### config.mk
export PLATFORM = ihp-sg13g2
export DESIGN_NAME = dmem_bridge_flat
export DESIGN_NICKNAME = d
export VERILOG_FILES = /design/src/rtl/dmem_bridge_if.sv /design/src/rtl/dmem_bridge.sv /design/src/flat_wrapper.sv
export SDC_FILE = /design/constraint.sdc
export NUM_CORES = 1
export LEC_CHECK = 0
export ABC_AREA = 1
export BUFFER_PORTS_ARGS = -buffer_cell sg13g2_buf_4
export CAP_MARGIN = 10
export CORE_MARGIN = 20
export CORE_UTILIZATION = 32
export DETAILED_ROUTE_END_ITERATION = 8
export PLACE_DENSITY = 0.67
export SYNTH_ARGS = -nofsm -noshare
export SYNTH_HDL_FRONTEND = slang
export SYNTH_SLANG_ARGS = --single-unit
### constraint.sdc
create_clock -name clk -period 1.1 [get_ports clk]
set_input_delay 0.11 -clock clk [delete_from_list [all_inputs] [get_ports clk]]
set_output_delay 0.11 -clock clk [all_outputs]
set_load 0.03 [all_outputs]
### src/rtl/dmem_bridge_if.sv
// ---------------------------------------------------------------------------
// dmem_bridge_if
// Bundles the memory-stage request/response signals and the memory-side
// request/grant/read-data handshake of the data-memory bridge.
//
// Core side (memory stage <-> bridge):
//   request  : access request from the memory stage
//   we_re    : 1 = store, 0 = load
//   mask     : byte-enable mask
//   addr     : byte address from the ALU
//   wdata    : lane-aligned store data
//   valid    : one-cycle access-complete pulse
//   rdata    : raw load word
//   stall    : hold the pipeline
//   err      : timeout flag, qualified by valid
// Memory side (bridge <-> data memory):
//   mem_req, mem_we, mem_mask, mem_addr, mem_wdata : request towards memory
//   mem_gnt    : memory accepted the request
//   mem_rvalid : read data valid
//   mem_rdata  : read word
//
// Modports:
//   slave  : the bridge itself
//   master : the environment (memory stage plus data memory)
// ---------------------------------------------------------------------------
interface dmem_bridge_if;
    logic        request;
    logic        we_re;
    logic [3:0]  mask;
    logic [31:0] addr;
    logic [31:0] wdata;
    logic        valid;
    logic [31:0] rdata;
    logic        stall;
    logic        err;

    logic        mem_req;
    logic        mem_we;
    logic [3:0]  mem_mask;
    logic [31:0] mem_addr;
    logic [31:0] mem_wdata;
    logic        mem_gnt;
    logic        mem_rvalid;
    logic [31:0] mem_rdata;

    modport slave (
        input  request, we_re, mask, addr, wdata,
        output valid, rdata, stall, err,
        output mem_req, mem_we, mem_mask, mem_addr, mem_wdata,
        input  mem_gnt, mem_rvalid, mem_rdata
    );

    modport master (
        output request, we_re, mask, addr, wdata,
        input  valid, rdata, stall, err,
        input  mem_req, mem_we, mem_mask, mem_addr, mem_wdata,
        output mem_gnt, mem_rvalid, mem_rdata
    );
endinterface

### src/rtl/dmem_bridge.sv
// ---------------------------------------------------------------------------
// dmem_bridge
// Converts a single-cycle load/store request from the memory stage into a
// request/grant/rvalid transaction on the data-memory port. The access is
// captured into holding registers so the memory side stays stable under
// grant backpressure even if the pipeline inputs move. A shared cycle
// counter aborts an access that spends TIMEOUT cycles in ISSUE+WAIT and
// reports it through err together with the valid pulse.
//
// Parameters:
//   TIMEOUT : cycles allowed in ISSUE+WAIT before abort (1..255)
// Ports:
//   clk : single clock, rising edge
//   rst : synchronous, active-high reset
//   bus : dmem_bridge_if.slave, core side and memory side signals
// ---------------------------------------------------------------------------
module dmem_bridge #(
    parameter int unsigned TIMEOUT = 32'd255
) (
    input  logic          clk,
    input  logic          rst,
    dmem_bridge_if.slave  bus
);

    typedef enum logic [1:0] {
        ST_IDLE  = 2'd0,
        ST_ISSUE = 2'd1,
        ST_WAIT  = 2'd2,
        ST_DONE  = 2'd3
    } state_t;

    // Counter value seen on the last permitted waiting cycle.
    localparam logic [7:0] CNT_LAST = 8'(TIMEOUT - 32'd1);

    state_t      state_r;
    state_t      state_next_s;

    logic [7:0]  cnt_r;
    logic        hold_we_r;
    logic [3:0]  hold_mask_r;
    logic [31:0] hold_addr_r;
    logic [31:0] hold_wdata_r;

    logic        valid_r;
    logic        err_r;
    logic        mem_req_r;
    logic [31:0] rdata_r;

    logic        latch_s;     // IDLE accepts a new request
    logic        capture_s;   // WAIT receives read data
    logic        timeout_s;   // access aborted this cycle
    logic        busy_s;      // in ISSUE or WAIT

    // Next-state decode plus the single-cycle event strobes.
    always_comb begin
        state_next_s = state_r;
        latch_s      = 1'b0;
        capture_s    = 1'b0;
        timeout_s    = 1'b0;
        case (state_r)
            ST_IDLE: begin
                if (bus.request) begin
                    latch_s      = 1'b1;
                    state_next_s = ST_ISSUE;
                end else begin
                    state_next_s = ST_IDLE;
                end
            end
            ST_ISSUE: begin
                // A grant on the last counted cycle still wins over the abort.
                if (bus.mem_gnt) begin
                    if (hold_we_r) begin
                        state_next_s = ST_DONE;
                    end else begin
                        state_next_s = ST_WAIT;
                    end
                end else if (cnt_r == CNT_LAST) begin
                    timeout_s    = 1'b1;
                    state_next_s = ST_DONE;
                end else begin
                    state_next_s = ST_ISSUE;
                end
            end
            ST_WAIT: begin
                if (bus.mem_rvalid) begin
                    capture_s    = 1'b1;
                    state_next_s = ST_DONE;
                end else if (cnt_r == CNT_LAST) begin
                    timeout_s    = 1'b1;
                    state_next_s = ST_DONE;
                end else begin
                    state_next_s = ST_WAIT;
                end
            end
            ST_DONE: begin
                // A request still held high is picked up from IDLE next cycle.
                state_next_s = ST_IDLE;
            end
            default: begin
                state_next_s = ST_IDLE;
            end
        endcase
    end

    // State register.
    always_ff @(posedge clk) begin
        if (rst) begin
            state_r <= ST_IDLE;
        end else begin
            state_r <= state_next_s;
        end
    end

    assign busy_s = (state_r == ST_ISSUE) || (state_r == ST_WAIT);

    // Wait-cycle counter shared by ISSUE and WAIT; restarted on every new access.
    always_ff @(posedge clk) begin
        if (rst) begin
            cnt_r <= 8'd0;
        end else if (latch_s) begin
            cnt_r <= 8'd0;
        end else if (busy_s) begin
            cnt_r <= cnt_r + 8'd1;
        end else begin
            cnt_r <= cnt_r;
        end
    end

    // Holding registers: snapshot of the access, address word-aligned.
    always_ff @(posedge clk) begin
        if (rst) begin
            hold_we_r    <= 1'b0;
            hold_mask_r  <= 4'd0;
            hold_addr_r  <= 32'd0;
            hold_wdata_r <= 32'd0;
        end else if (latch_s) begin
            hold_we_r    <= bus.we_re;
            hold_mask_r  <= bus.mask;
            hold_addr_r  <= {bus.addr[31:2], 2'b00};
            hold_wdata_r <= bus.wdata;
        end else begin
            hold_we_r    <= hold_we_r;
            hold_mask_r  <= hold_mask_r;
            hold_addr_r  <= hold_addr_r;
            hold_wdata_r <= hold_wdata_r;
        end
    end

    // State-qualified strobes registered from the next state, so they line up
    // exactly with the ISSUE and DONE cycles.
    always_ff @(posedge clk) begin
        if (rst) begin
            mem_req_r <= 1'b0;
            valid_r   <= 1'b0;
        end else begin
            mem_req_r <= (state_next_s == ST_ISSUE);
            valid_r   <= (state_next_s == ST_DONE);
        end
    end

    // Error flag: cleared when an access enters ISSUE, set only by an abort.
    always_ff @(posedge clk) begin
        if (rst) begin
            err_r <= 1'b0;
        end else if (latch_s) begin
            err_r <= 1'b0;
        end else if (timeout_s) begin
            err_r <= 1'b1;
        end else begin
            err_r <= err_r;
        end
    end

    // Load data: updated by a load completion or zeroed by an abort; stores
    // leave it untouched.
    always_ff @(posedge clk) begin
        if (rst) begin
            rdata_r <= 32'd0;
        end else if (capture_s) begin
            rdata_r <= bus.mem_rdata;
        end else if (timeout_s) begin
            rdata_r <= 32'd0;
        end else begin
            rdata_r <= rdata_r;
        end
    end

    // stall must react in the same cycle the request appears, so it is the
    // one combinational output; it is forced low while reset is asserted.
    assign bus.stall = ~rst & (((state_r == ST_IDLE) & bus.request) | busy_s);

    assign bus.valid     = valid_r;
    assign bus.err       = err_r;
    assign bus.rdata     = rdata_r;
    assign bus.mem_req   = mem_req_r;
    assign bus.mem_we    = hold_we_r;
    assign bus.mem_mask  = hold_mask_r;
    assign bus.mem_addr  = hold_addr_r;
    assign bus.mem_wdata = hold_wdata_r;

endmodule

### src/flat_wrapper.sv
// flat-port wrapper written by rule: the top's interface ports become plain ports
module dmem_bridge_flat 
#(
    parameter int unsigned TIMEOUT = 32'd255
)
  (clk, rst, bus_request, bus_we_re, bus_mask, bus_addr, bus_wdata, bus_valid, bus_rdata, bus_stall, bus_err, bus_mem_req, bus_mem_we, bus_mem_mask, bus_mem_addr, bus_mem_wdata, bus_mem_gnt, bus_mem_rvalid, bus_mem_rdata);
  dmem_bridge_if bus_i ();
  input  logic clk;
  input  logic rst;
  input wire logic [$bits(bus_i.request)-1:0] bus_request;
  input wire logic [$bits(bus_i.we_re)-1:0] bus_we_re;
  input wire logic [$bits(bus_i.mask)-1:0] bus_mask;
  input wire logic [$bits(bus_i.addr)-1:0] bus_addr;
  input wire logic [$bits(bus_i.wdata)-1:0] bus_wdata;
  output wire logic [$bits(bus_i.valid)-1:0] bus_valid;
  output wire logic [$bits(bus_i.rdata)-1:0] bus_rdata;
  output wire logic [$bits(bus_i.stall)-1:0] bus_stall;
  output wire logic [$bits(bus_i.err)-1:0] bus_err;
  output wire logic [$bits(bus_i.mem_req)-1:0] bus_mem_req;
  output wire logic [$bits(bus_i.mem_we)-1:0] bus_mem_we;
  output wire logic [$bits(bus_i.mem_mask)-1:0] bus_mem_mask;
  output wire logic [$bits(bus_i.mem_addr)-1:0] bus_mem_addr;
  output wire logic [$bits(bus_i.mem_wdata)-1:0] bus_mem_wdata;
  input wire logic [$bits(bus_i.mem_gnt)-1:0] bus_mem_gnt;
  input wire logic [$bits(bus_i.mem_rvalid)-1:0] bus_mem_rvalid;
  input wire logic [$bits(bus_i.mem_rdata)-1:0] bus_mem_rdata;
  assign bus_i.request = bus_request;
  assign bus_i.we_re = bus_we_re;
  assign bus_i.mask = bus_mask;
  assign bus_i.addr = bus_addr;
  assign bus_i.wdata = bus_wdata;
  assign bus_valid = bus_i.valid;
  assign bus_rdata = bus_i.rdata;
  assign bus_stall = bus_i.stall;
  assign bus_err = bus_i.err;
  assign bus_mem_req = bus_i.mem_req;
  assign bus_mem_we = bus_i.mem_we;
  assign bus_mem_mask = bus_i.mem_mask;
  assign bus_mem_addr = bus_i.mem_addr;
  assign bus_mem_wdata = bus_i.mem_wdata;
  assign bus_i.mem_gnt = bus_mem_gnt;
  assign bus_i.mem_rvalid = bus_mem_rvalid;
  assign bus_i.mem_rdata = bus_mem_rdata;
  dmem_bridge #(.TIMEOUT(TIMEOUT)) u_core (.clk(clk), .rst(rst), .bus(bus_i));
endmodule
==> flow_summary.json, run 1 <==
{
  "status": "complete, but fails checks",
  "violations": "max-fanout violations",
  "drive_gt1_share_pct": 28.26,
  "synth_area_sq_um": 8822,
  "skew_ns": 0.01039,
  "cts_inserted_buffers": 17,
  "r2r_setup_slack_ns": 0.03,
  "setup_violations": 0,
  "start_util_pct": 32.77,
  "coreArea_sq_um": 26920,
  "grt_max_degree": 17,
  "vias": 4710,
  "row_count": 43,
  "diodes": 0,
  "synth_top_area_share_pct": 62.20,
  "netlist_top_cells_area": "dfrbpq_1, a21oi_1, o21ai_1",
  "slowest_delay_ns": 0.19,
  "remaining_drc_errors": 0,
  "power.leakage_nw": 886.1,
  "drt-wirelength-per-cell_microns": 24.47,
  "die_h_microns": 206.0,
  "critPathArrivalTime_ns": 0.96,
  "fillCellCount": 1411,
  "post-route-period-util_pct": 97.01,
  "wl_metal4_microns": 508,
  "hold_path.class": "in -> reg",
  "antenna_found_initial": 0,
  "worstPathMaxFanout": 2,
  "die_x_microns": 206.0,
  "cts_max_level": 4,
  "crit_type": "reg -> out",
  "yosys_most_used_dff": "dfrbpq_1",
  "p_total_w": 0.01078,
  "synth_area_leader_cell": "dfrbpq_1",
  "groute.usage.overall_pct": 7.318,
  "worstPathRequired_ns": 0.99,
  "syn_to_final_growth_pct": 69.50,
  "clock-sinks": 112,
  "ys_ff_latch": 112,
  "ys_warn_count": 1,
  "viasPerCell": 4.876,
  "tap_cells": 0,
  "first_pass_iters": 4,
  "cp_slowest_cell": "dfrbpq_2",
  "clk_pin_slew_ns": 0.03,
  "drv_slew": 0,
  "clockBufferDepth": 2,
  "ff_latch_area_sq_um": 5490,
  "hold_ws_ns": 0.01404,
  "drt-metal2-wl_mm": 12.37,
  "syn_area_per_cell_sq_um": 16.80,
  "start_kind": "flop",
  "power_density_nw_per_um2": 720.7,
  "clkLatencyLatePin_ns": 0.30,
  "grt_pass1_wl_mm": 34.34,
  "rsz0062_at_grt": "yes",
  "cts_root_buf": "buf_8",
  "yosysSeqAreaShare_pct": 62.20,
  "globalplace.congestion": 0.5950,
  "antenna_left": 0,
  "cap_violations": 0,
  "hold_viol": 0,
  "grt_pass1_vias": 4854,
  "io_pins": 211,
  "tritoncts": "built",
  "die-area_sq_um": 42450,
  "wl_metal3_mm": 10.76,
  "drt_wl_total_mm": 23.64,
  "ir_drop_v": 0.008278,
  "endpoint_kind": "output pin",
  "nNetsFinal": 1074,
  "fmax_mhz": 937.2,
  "crit_chain": "buf_1, xnor2_1, buf_2, a21oi_2, buf_8",
  "synth_cells": 525,
  "drt_iter0_markers": 162,
  "multi_input_area_sq_um": 2584,
  "gr-total-overflow": 0,
  "hpwlAfterDp_mm": 18.14,
  "drv_fanout": 1,
  "post-route-min-period_ns": 1.067,
  "worst_slew_pin_slew_ns": 0.1946,
  "io_buffers": 206,
  "critPathTopFamily": "buffers and inverters",
  "crit_buf_inv": 3,
  "ys_types": 23,
  "max_slew_margin_pct": 92.24
}
==> cell families (layout without fill, tap and decap cells) <==
family                    Yosys count  count (layout)  share of synthesized area, %
AOI/OAI and AO/OA                 175             175                         18.04
other                               2             114                        0.1645
and+or+nand+nor                   112             112                         10.51
DFF                               112             112                         62.20
buffers and inverters             122             451                         8.762
xor gates and xnor gates            2               2                        0.3291
==> cell type report <==
class	instances	area share, %
Sequential cell	112	36.72
Multi-Input combinational cell	289	17.28
Inverter	84	3.119
Tie cell	114	5.533
Timing Repair Buffer	350	32.34
Clock buffer	17	5.012
==> power by group <==
part / internal, W / switching [W]
registers: 0.00586 / 0.0000963
clock network: 0.00218 / 0.00113
logic: 0.000748 / 0.000769
total: 0.00878 / 0.00199
==> tightest hold or removal path, stage by stage <==
cell     delay (ns)
buf_4          0.06
o21ai_1        0.09
a21oi_1        0.03
==> state kept, by name, summed over array words and instances (netlist names) <==
register and flops:
u_core.bus.err 1, u_core.bus.mem_addr 30, u_core.bus.mem_mask 4, u_core.bus.mem_req 1
u_core.bus.mem_wdata 32, u_core.bus.mem_we 1, u_core.bus.rdata 32, u_core.bus.valid 1
u_core.cnt_r 8, u_core.state_r 2
==> routing by layer <==
metal / share of wire (%) / vias up / track usage (%)
Metal4: 2.1 / 0 / 0.2326
Metal2: 52 / 2072 / 17.51
Metal1: - / 2575 / -
Metal5: 0 / - / 0
Metal3: 46 / 63 / 12.14
==> worst paths after layout <==
check	end	cells past startpoint	start
worst max register to register	u_core.cnt_r[4]$_SDFFE_PP0P_	9	u_core.state_r[1]$_SDFF_PP0_
worst min-delay path	u_core.bus.mem_wdata[19]$_SDFFE_PP0P_	3	bus_wdata[19]
worst max-delay path	bus_stall	5	u_core.state_r[1]$_SDFF_PP0_
worst min register to register	u_core.bus.mem_wdata[19]$_SDFFE_PP0P_	2	u_core.bus.mem_wdata[19]$_SDFFE_PP0P_
==> synth_stat cells (3+ instances only) <==
| cell type | instances |
|---|---|
| a21oi_1 | 104 |
| dfrbpq_1 | 112 |
| buf_2 | 8 |
| nor3_1 | 7 |
| o21ai_1 | 70 |
| nand2_1 | 46 |
| inv_1 | 82 |
| nand3_1 | 35 |
| buf_1 | 27 |
| nor2_1 | 15 |
| buf_4 | 3 |
==> per-stage QoR <==
step                      instance area, sq um  TNS [ns]  std cells  setup slack [ns]  util (%)
final                                    14950         0        966           0.03294     55.55
after global routing                     14950    -1.761        966          -0.07039     55.55
after CTS                                14750         0        955          0.002459     54.78
after detailed placement                 12920         0        871           0.01487     48.01
after global placement                   12920         0        871           0.04345     48.01
after floorplan                           9634         0        637           0.09776         -
==> cell usage in the layout (no fill, tap or decap), drive strengths merged <==
cell type | Yosys | routed
nand2b | 1 | 1
tielo | 1 | 2
o21ai | 70 | 70
inv | 84 | 84
dlygate4sd3 | 0 | 67
nor2b | 3 | 3
dfrbpq | 112 | 112
buf | 38 | 300
nand4 | 2 | 2
xnor2 | 2 | 2
a21oi | 104 | 104
nand3 | 35 | 35
a21o | 1 | 1
tiehi | 1 | 112
nor4 | 1 | 1
nand2 | 47 | 47
nor2 | 15 | 15
nor3 | 8 | 8
==> timing repair <==
item | 4_1_cts | 5_1_grt
setup endpoints to repair | 1 | 81
hold endpoints to repair | 63 | 4
setup buffers | 4 | 7
cloned | 0 | 0
hold buffers | 63 | 4
resized for setup | 2 | 27
pin swaps | 2 | 7
(Power assumes the default switching activity.)
==> run 2: changes to the inputs <==
- PLACE_DENSITY: 0.67 -> 0.7
- SKIP_CTS_REPAIR_TIMING: default -> 1
- clock period: 1.1 -> 0.86 ns (I/O delays scaled with it)
==> run 2 against run 1 <==
The run ends with negative hold slack, max-fanout violations, negative setup slack unresolved; core utilization is 5.6 points higher; global-route usage shrank 0.30 points; clock power increased by 37%; sequential power increased by 28%; via count rose by 7.9%; clock skew fell by 0.0011 ns; critical path depth fell by 1; sequential cell count stayed put; sequential share of layout area decreased by 3.3 points; die area is the same; largest cell class is now non-clock buffers; largest power group unchanged.
==> flow_summary.json, run 2 (synthesis gave the netlist of run 1 again) <==
{
  "status": "complete, but fails checks",
  "violations": "negative hold slack, max-fanout violations, negative setup slack",
  "groute.usage.overall_pct": 7.023,
  "busiest_layer": "Metal2",
  "metal3_usage_pct": 10.65,
  "use_metal2_pct": 18.32,
  "nNetsFinal": 1125,
  "setup_violations": 113,
  "row_count": 43,
  "rsz0062_at_grt": "yes",
  "post-route-period-util_pct": 129.6,
  "syn_to_final_growth_pct": 86.61,
  "drv_fanout": 1,
  "worstPathMaxFanout": 4,
  "cap_violations": 0,
  "grt_pass1_wl_mm": 33.16,
  "metal4_usage_pct": 0,
  "crit_chain": "xnor2_1, buf_2, a21oi_2, buf_8",
  "drt_iter0_markers": 291,
  "layout_common_cells": "buf_4, tiehi, dfrbpq_1, a21oi_1, dlygate4sd3_1",
  "viasPerCell": 4.922,
  "power_density_nw_per_um2": 885.2,
  "crit_buf_inv": 2,
  "clock-sinks": 112,
  "drt-wirelength-per-cell_microns": 24.96,
  "hold_viol": 3,
  "cp_slowest_cell": "dfrbpq_2",
  "diodes": 0,
  "endpoint_kind": "output pin",
  "fin_ws_ns": -0.2544,
  "clockBufferDepth": 2,
  "die_h_microns": 206.0,
  "fmax_mhz": 897.4,
  "max_slew_margin_pct": 92.39,
  "final_cell_area_sq_um": 16460,
  "clk_pin_slew_ns": 0.03,
  "gr-total-overflow": 0,
  "final_common_cell": "buf_4",
  "coreArea_sq_um": 26920,
  "final_cells": 1032,
  "clkLatencyLatePin_ns": 0.30,
  "first_pass_iters": 4,
  "crit_type": "reg -> out",
  "io_pins": 211,
  "cts_root_buf": "buf_8",
  "die_x_microns": 206.0,
  "drt_wl_total_mm": 25.76,
  "remaining_drc_errors": 0,
  "cts_inserted_buffers": 17,
  "io_buffers": 206,
  "tap_cells": 0,
  "cts_max_level": 4,
  "worstPathRequired_ns": 0.77,
  "critPathArrivalTime_ns": 1.03,
  "antenna_found_initial": 0,
  "place_inst": 899,
  "drv_slew": 0,
  "ir_drop_v": 0.01764,
  "hold_ws_ns": -0.008386,
  "post-route-min-period_ns": 1.114,
  "grt_pass1_vias": 4682,
  "drive_gt1_share_pct": 31.59,
  "vias": 5080,
  "worst_slew_pin_slew_ns": 0.1907,
  "tritoncts": "built",
  "skew_ns": 0.009286,
  "start_kind": "flop",
  "die-area_sq_um": 42450,
  "place_area_sq_um": 13390,
  "final_util_pct": 61.16,
  "hold_path.class": "in -> reg",
  "power.leakage_nw": 832.9,
  "antenna_left": 0,
  "globalplace.congestion": 0.5452,
  "slowest_delay_ns": 0.21,
  "critPathTopFamily": "buffers and inverters",
  "start_util_pct": 32.77,
  "hpwlAfterDp_mm": 18.47,
  "grt_max_degree": 17
}
## run 2: through the flow
step | setup WS, ns | hold slack [ns] | total power (W) | setup TNS, ns
finish | -0.2544 | -0.008386 | 0.01457 | -14.05
global route | -0.3185 | -0.0008064 | 0.01502 | -19.63
CTS | -0.3234 | -0.04913 | 0.01403 | -8.553
detailed placement | -0.1985 | 0.2678 | 0.009475 | -7.931
global placement | -0.1065 | 0.2665 | 0.009443 | -6.628
floorplan | -0.07384 | 0.1976 | 0.008426 | -2.020
## run 2: routing by layer
layer	up-vias	routed length, microns
Metal3	108	9736
Metal2	2274	15200
Metal1	2698	-
Metal4	0	826
Metal5	-	0
## run 2: power breakdown
part           internal (W)  switching (W)
Combinational       0.00132        0.00110
Sequential          0.00749       0.000131
Clock               0.00298        0.00154
## run 2: worst register-to-register path, stage by stage, from the launching register on
cell,delay (ns)
dfrbpq_2,0.20
inv_4,0.03
nand3_1,0.11
buf_8,0.11
buf_8,0.09
buf_16,0.08
buf_8,0.07
buf_8,0.08
o21ai_1,0.12
a21oi_1,0.07
## run 2: final timing paths
check	end	cells past startpoint	slack, ns	start
worst min register to register	u_core.bus.mem_wdata[0]$_SDFFE_PP0P_	2	0.29	u_core.bus.mem_wdata[0]$_SDFFE_PP0P_
worst max register to register	u_core.bus.mem_addr[31]$_SDFFE_PP0P_	9	-0.22	u_core.state_r[1]$_SDFF_PP0_
worst min-delay path	u_core.bus.mem_addr[24]$_SDFFE_PP0P_	3	-0.008	bus_addr[24]
worst max-delay path	bus_stall	4	-0.25	u_core.state_r[0]$_SDFF_PP0_
## run 2: layout make-up
type | instances | area [sq um]
fillers | 1280 | 10450
flip-flops and latches | 112 | 5496
tie cells | 114 | 827.4
repair buffers | 401 | 6147
multi-input cells | 289 | 2654
clock buffers | 32 | 858.2
inverters | 84 | 479.0
==> run 3: changes to the inputs <==
- BUFFER_PORTS_ARGS: -buffer_cell sg13g2_buf_4 -> -buffer_cell sg13g2_buf_2
- CORE_ASPECT_RATIO: default -> 1.5
- PLACE_DENSITY: 0.7 -> 0.64
==> run 3 against run 2 <==
The flow finishes with violations (max-fanout violations, negative setup slack); register-to-register slack better by 0.05 ns; fmax up 8.0%; cell count up 0.19%; core utilization down 5.9 points; sequential power about the same; combinational power down 20%; critical path type unchanged; worst setup slack better by 0.083 ns; critical endpoint unchanged; global-route usage down 0.40 points.
==> flow_summary.json, run 3 (synthesis gave the netlist of run 1 again) <==
{
  "coreArea_sq_um": 27120,
  "clock-sinks": 112,
  "row_count": 53,
  "ff_latch_area_sq_um": 5496,
  "max_slew_margin_pct": 90.73,
  "hpwlAfterDp_mm": 17.28,
  "cp_slowest_cell": "dfrbpq_2",
  "worst_slew_pin_slew_ns": 0.2323,
  "critPathArrivalTime_ns": 0.95,
  "viasPerCell": 4.842,
  "rsz0062_at_grt": "yes",
  "cap_violations": 0,
  "antenna_found_initial": 0,
  "setup_violations": 112,
  "status": "complete, but fails checks",
  "tritoncts": "built",
  "clockBufferDepth": 2,
  "post-route-period-util_pct": 119.9,
  "ir_drop_v": 0.01018,
  "pre_cts_slack_ns": -0.1348,
  "internal_power_w": 0.01139,
  "io_pins": 211,
  "nNetsFinal": 1127,
  "layout_common_cells": "buf_2, tiehi, dfrbpq_1, a21oi_1, dlygate4sd3_1",
  "place_inst": 903,
  "worstPathMaxFanout": 3,
  "r2r_cells": 8,
  "p_comb_share_pct": 13.8,
  "rr_endpoint": "u_core.bus.mem_addr[19]$_SDFFE_PP0P_",
  "grt_max_degree": 17,
  "tns_ns": -10.72,
  "violations": "max-fanout violations, negative setup slack",
  "drive_gt1_share_pct": 31.24,
  "hold_path.class": "in -> reg",
  "groute.usage.overall_pct": 6.620,
  "clockPowerShare_pct": 32.1,
  "fillCellCount": 1455,
  "first_pass_iters": 4,
  "drv_slew": 0,
  "diodes": 0,
  "start_util_pct": 32.53,
  "crit_chain": "buf_2, xnor2_1, buf_2, a21oi_2, buf_8",
  "final_cells": 1034,
  "startpoint": "u_core.state_r[1]$_SDFF_PP0_",
  "crit_type": "reg -> out",
  "die-area_sq_um": 42720,
  "r2r-start": "u_core.state_r[0]$_SDFF_PP0_",
  "vias": 5007,
  "syn_to_final_growth_pct": 69.77,
  "drt_iter0_markers": 266,
  "drt_wl_total_mm": 23.51,
  "hold_viol": 0,
  "antenna_left": 0,
  "final_common_cell": "buf_2",
  "skew_ns": 0.008507,
  "drt-metal2-wl_mm": 13.09,
  "seqPwrFrac_pct": 54.1,
  "multi_input_area_sq_um": 2667,
  "cts_max_level": 4,
  "wl_metal4_microns": 691,
  "gr-total-overflow": 0,
  "start_kind": "flop",
  "remaining_drc_errors": 0,
  "drv_fanout": 1,
  "cts_root_buf": "buf_8",
  "power.leakage_nw": 884.3,
  "clkLatencyLatePin_ns": 0.30,
  "die_h_microns": 243.4,
  "post-route-min-period_ns": 1.031,
  "worstPathRequired_ns": 0.77,
  "r2r_setup_slack_ns": -0.17,
  "endpoint_kind": "output pin",
  "netSwitchingFraction_pct": 18.99,
  "globalplace.congestion": 0.5622,
  "fmax_mhz": 969.6,
  "path_common_cell": "buf_2",
  "drt-wirelength-per-cell_microns": 22.73,
  "p_switching_w": 0.002671,
  "crit_path_end": "bus_stall",
  "cts_inserted_buffers": 17,
  "die_x_microns": 175.6,
  "hold_depth": 3,
  "tap_cells": 0,
  "grt_pass1_vias": 4698,
  "slowest_delay_ns": 0.18,
  "io_buffers": 206,
  "clk_pin_slew_ns": 0.03,
  "grt_pass1_wl_mm": 31.66,
  "power_density_nw_per_um2": 939.2,
  "fin_ws_ns": -0.1714,
  "wl_metal3_mm": 9.727,
  "p_total_w": 0.01407
}
-- run 3: cell count changes in the layout (fill, tap and decap cells not counted), moves of 2 or more --
| cell | delta |
|---|---|
| buf_8 | -13 |
| buf_4 | -199 |
| nor2_2 | -2 |
| dlygate4sd3_1 | +2 |
| buf_16 | -7 |
| buf_1 | +2 |
| buf_2 | +217 |
| nor2_1 | +2 |
-- run 3: worst max-delay path: cells and delay by family (launching register included) --
kind,cells,cell delay (ns)
xor+xnor,1,0.12
flops,1,0.18
buf+inv,3,0.28
compound gates,1,0.08
-- run 3: power groups by stage --
stage / clock network, W / logic, W / registers (W)
floorplan: 0 / 0.000465 / 0.00796
global placement: 0 / 0.00151 / 0.00765
detailed placement: 0 / 0.00151 / 0.00766
CTS: 0.00464 / 0.00152 / 0.00760
global route: 0.00482 / 0.00211 / 0.00762
finish: 0.00452 / 0.00194 / 0.00760
-- run 3: how the worst min path moves through the flow --
stage	slack (ns)	to	from
final	0.004	u_core.bus.mem_addr[4]$_SDFFE_PP0P_	bus_addr[4]
after global placement	0.27	u_core.bus.rdata[17]$_SDFFE_PP0P_	bus_mem_rdata[17]
after global routing	0.002	u_core.bus.mem_addr[4]$_SDFFE_PP0P_	bus_addr[4]
after floorplan	0.20	u_core.bus.rdata[2]$_SDFFE_PP0P_	bus_mem_rdata[2]
after CTS	-0.05	u_core.bus.rdata[26]$_SDFFE_PP0P_	bus_mem_rdata[26]
after detailed placement	0.27	u_core.bus.rdata[4]$_SDFFE_PP0P_	bus_mem_rdata[4]
-- run 3: cell type report --
| class | count | share of cell area [%] |
|---|---|---|
| Sequential cell | 112 | 36.70 |
| Timing Repair Buffer | 403 | 31.05 |
| Multi-Input combinational cell | 289 | 17.81 |
| Clock buffer | 32 | 5.731 |
| Tie cell | 114 | 5.525 |
| Inverter | 84 | 3.186 |
-- run 3: per-stage QoR --
| stage | cell area, sq um | hold slack, ns | utilization (%) |
|---|---|---|---|
| floorplan | 9644 | 0.1976 | - |
| global placement | 12210 | 0.2672 | 45.02 |
| detailed placement | 12210 | 0.2689 | 45.02 |
| CTS | 13070 | -0.05490 | 48.19 |
| global route | 14980 | 0.001783 | 55.23 |
| finish | 14980 | 0.003787 | 55.23 |
-- run 3: per-layer routing --
metal   vias to the layer above  GRT usage (%)  share of wire, %
Metal1                     2696              -                 -
Metal4                        0              0               2.9
Metal3                      113          10.50                41
Metal2                     2198          16.72                56
Metal5                        -              0                 0
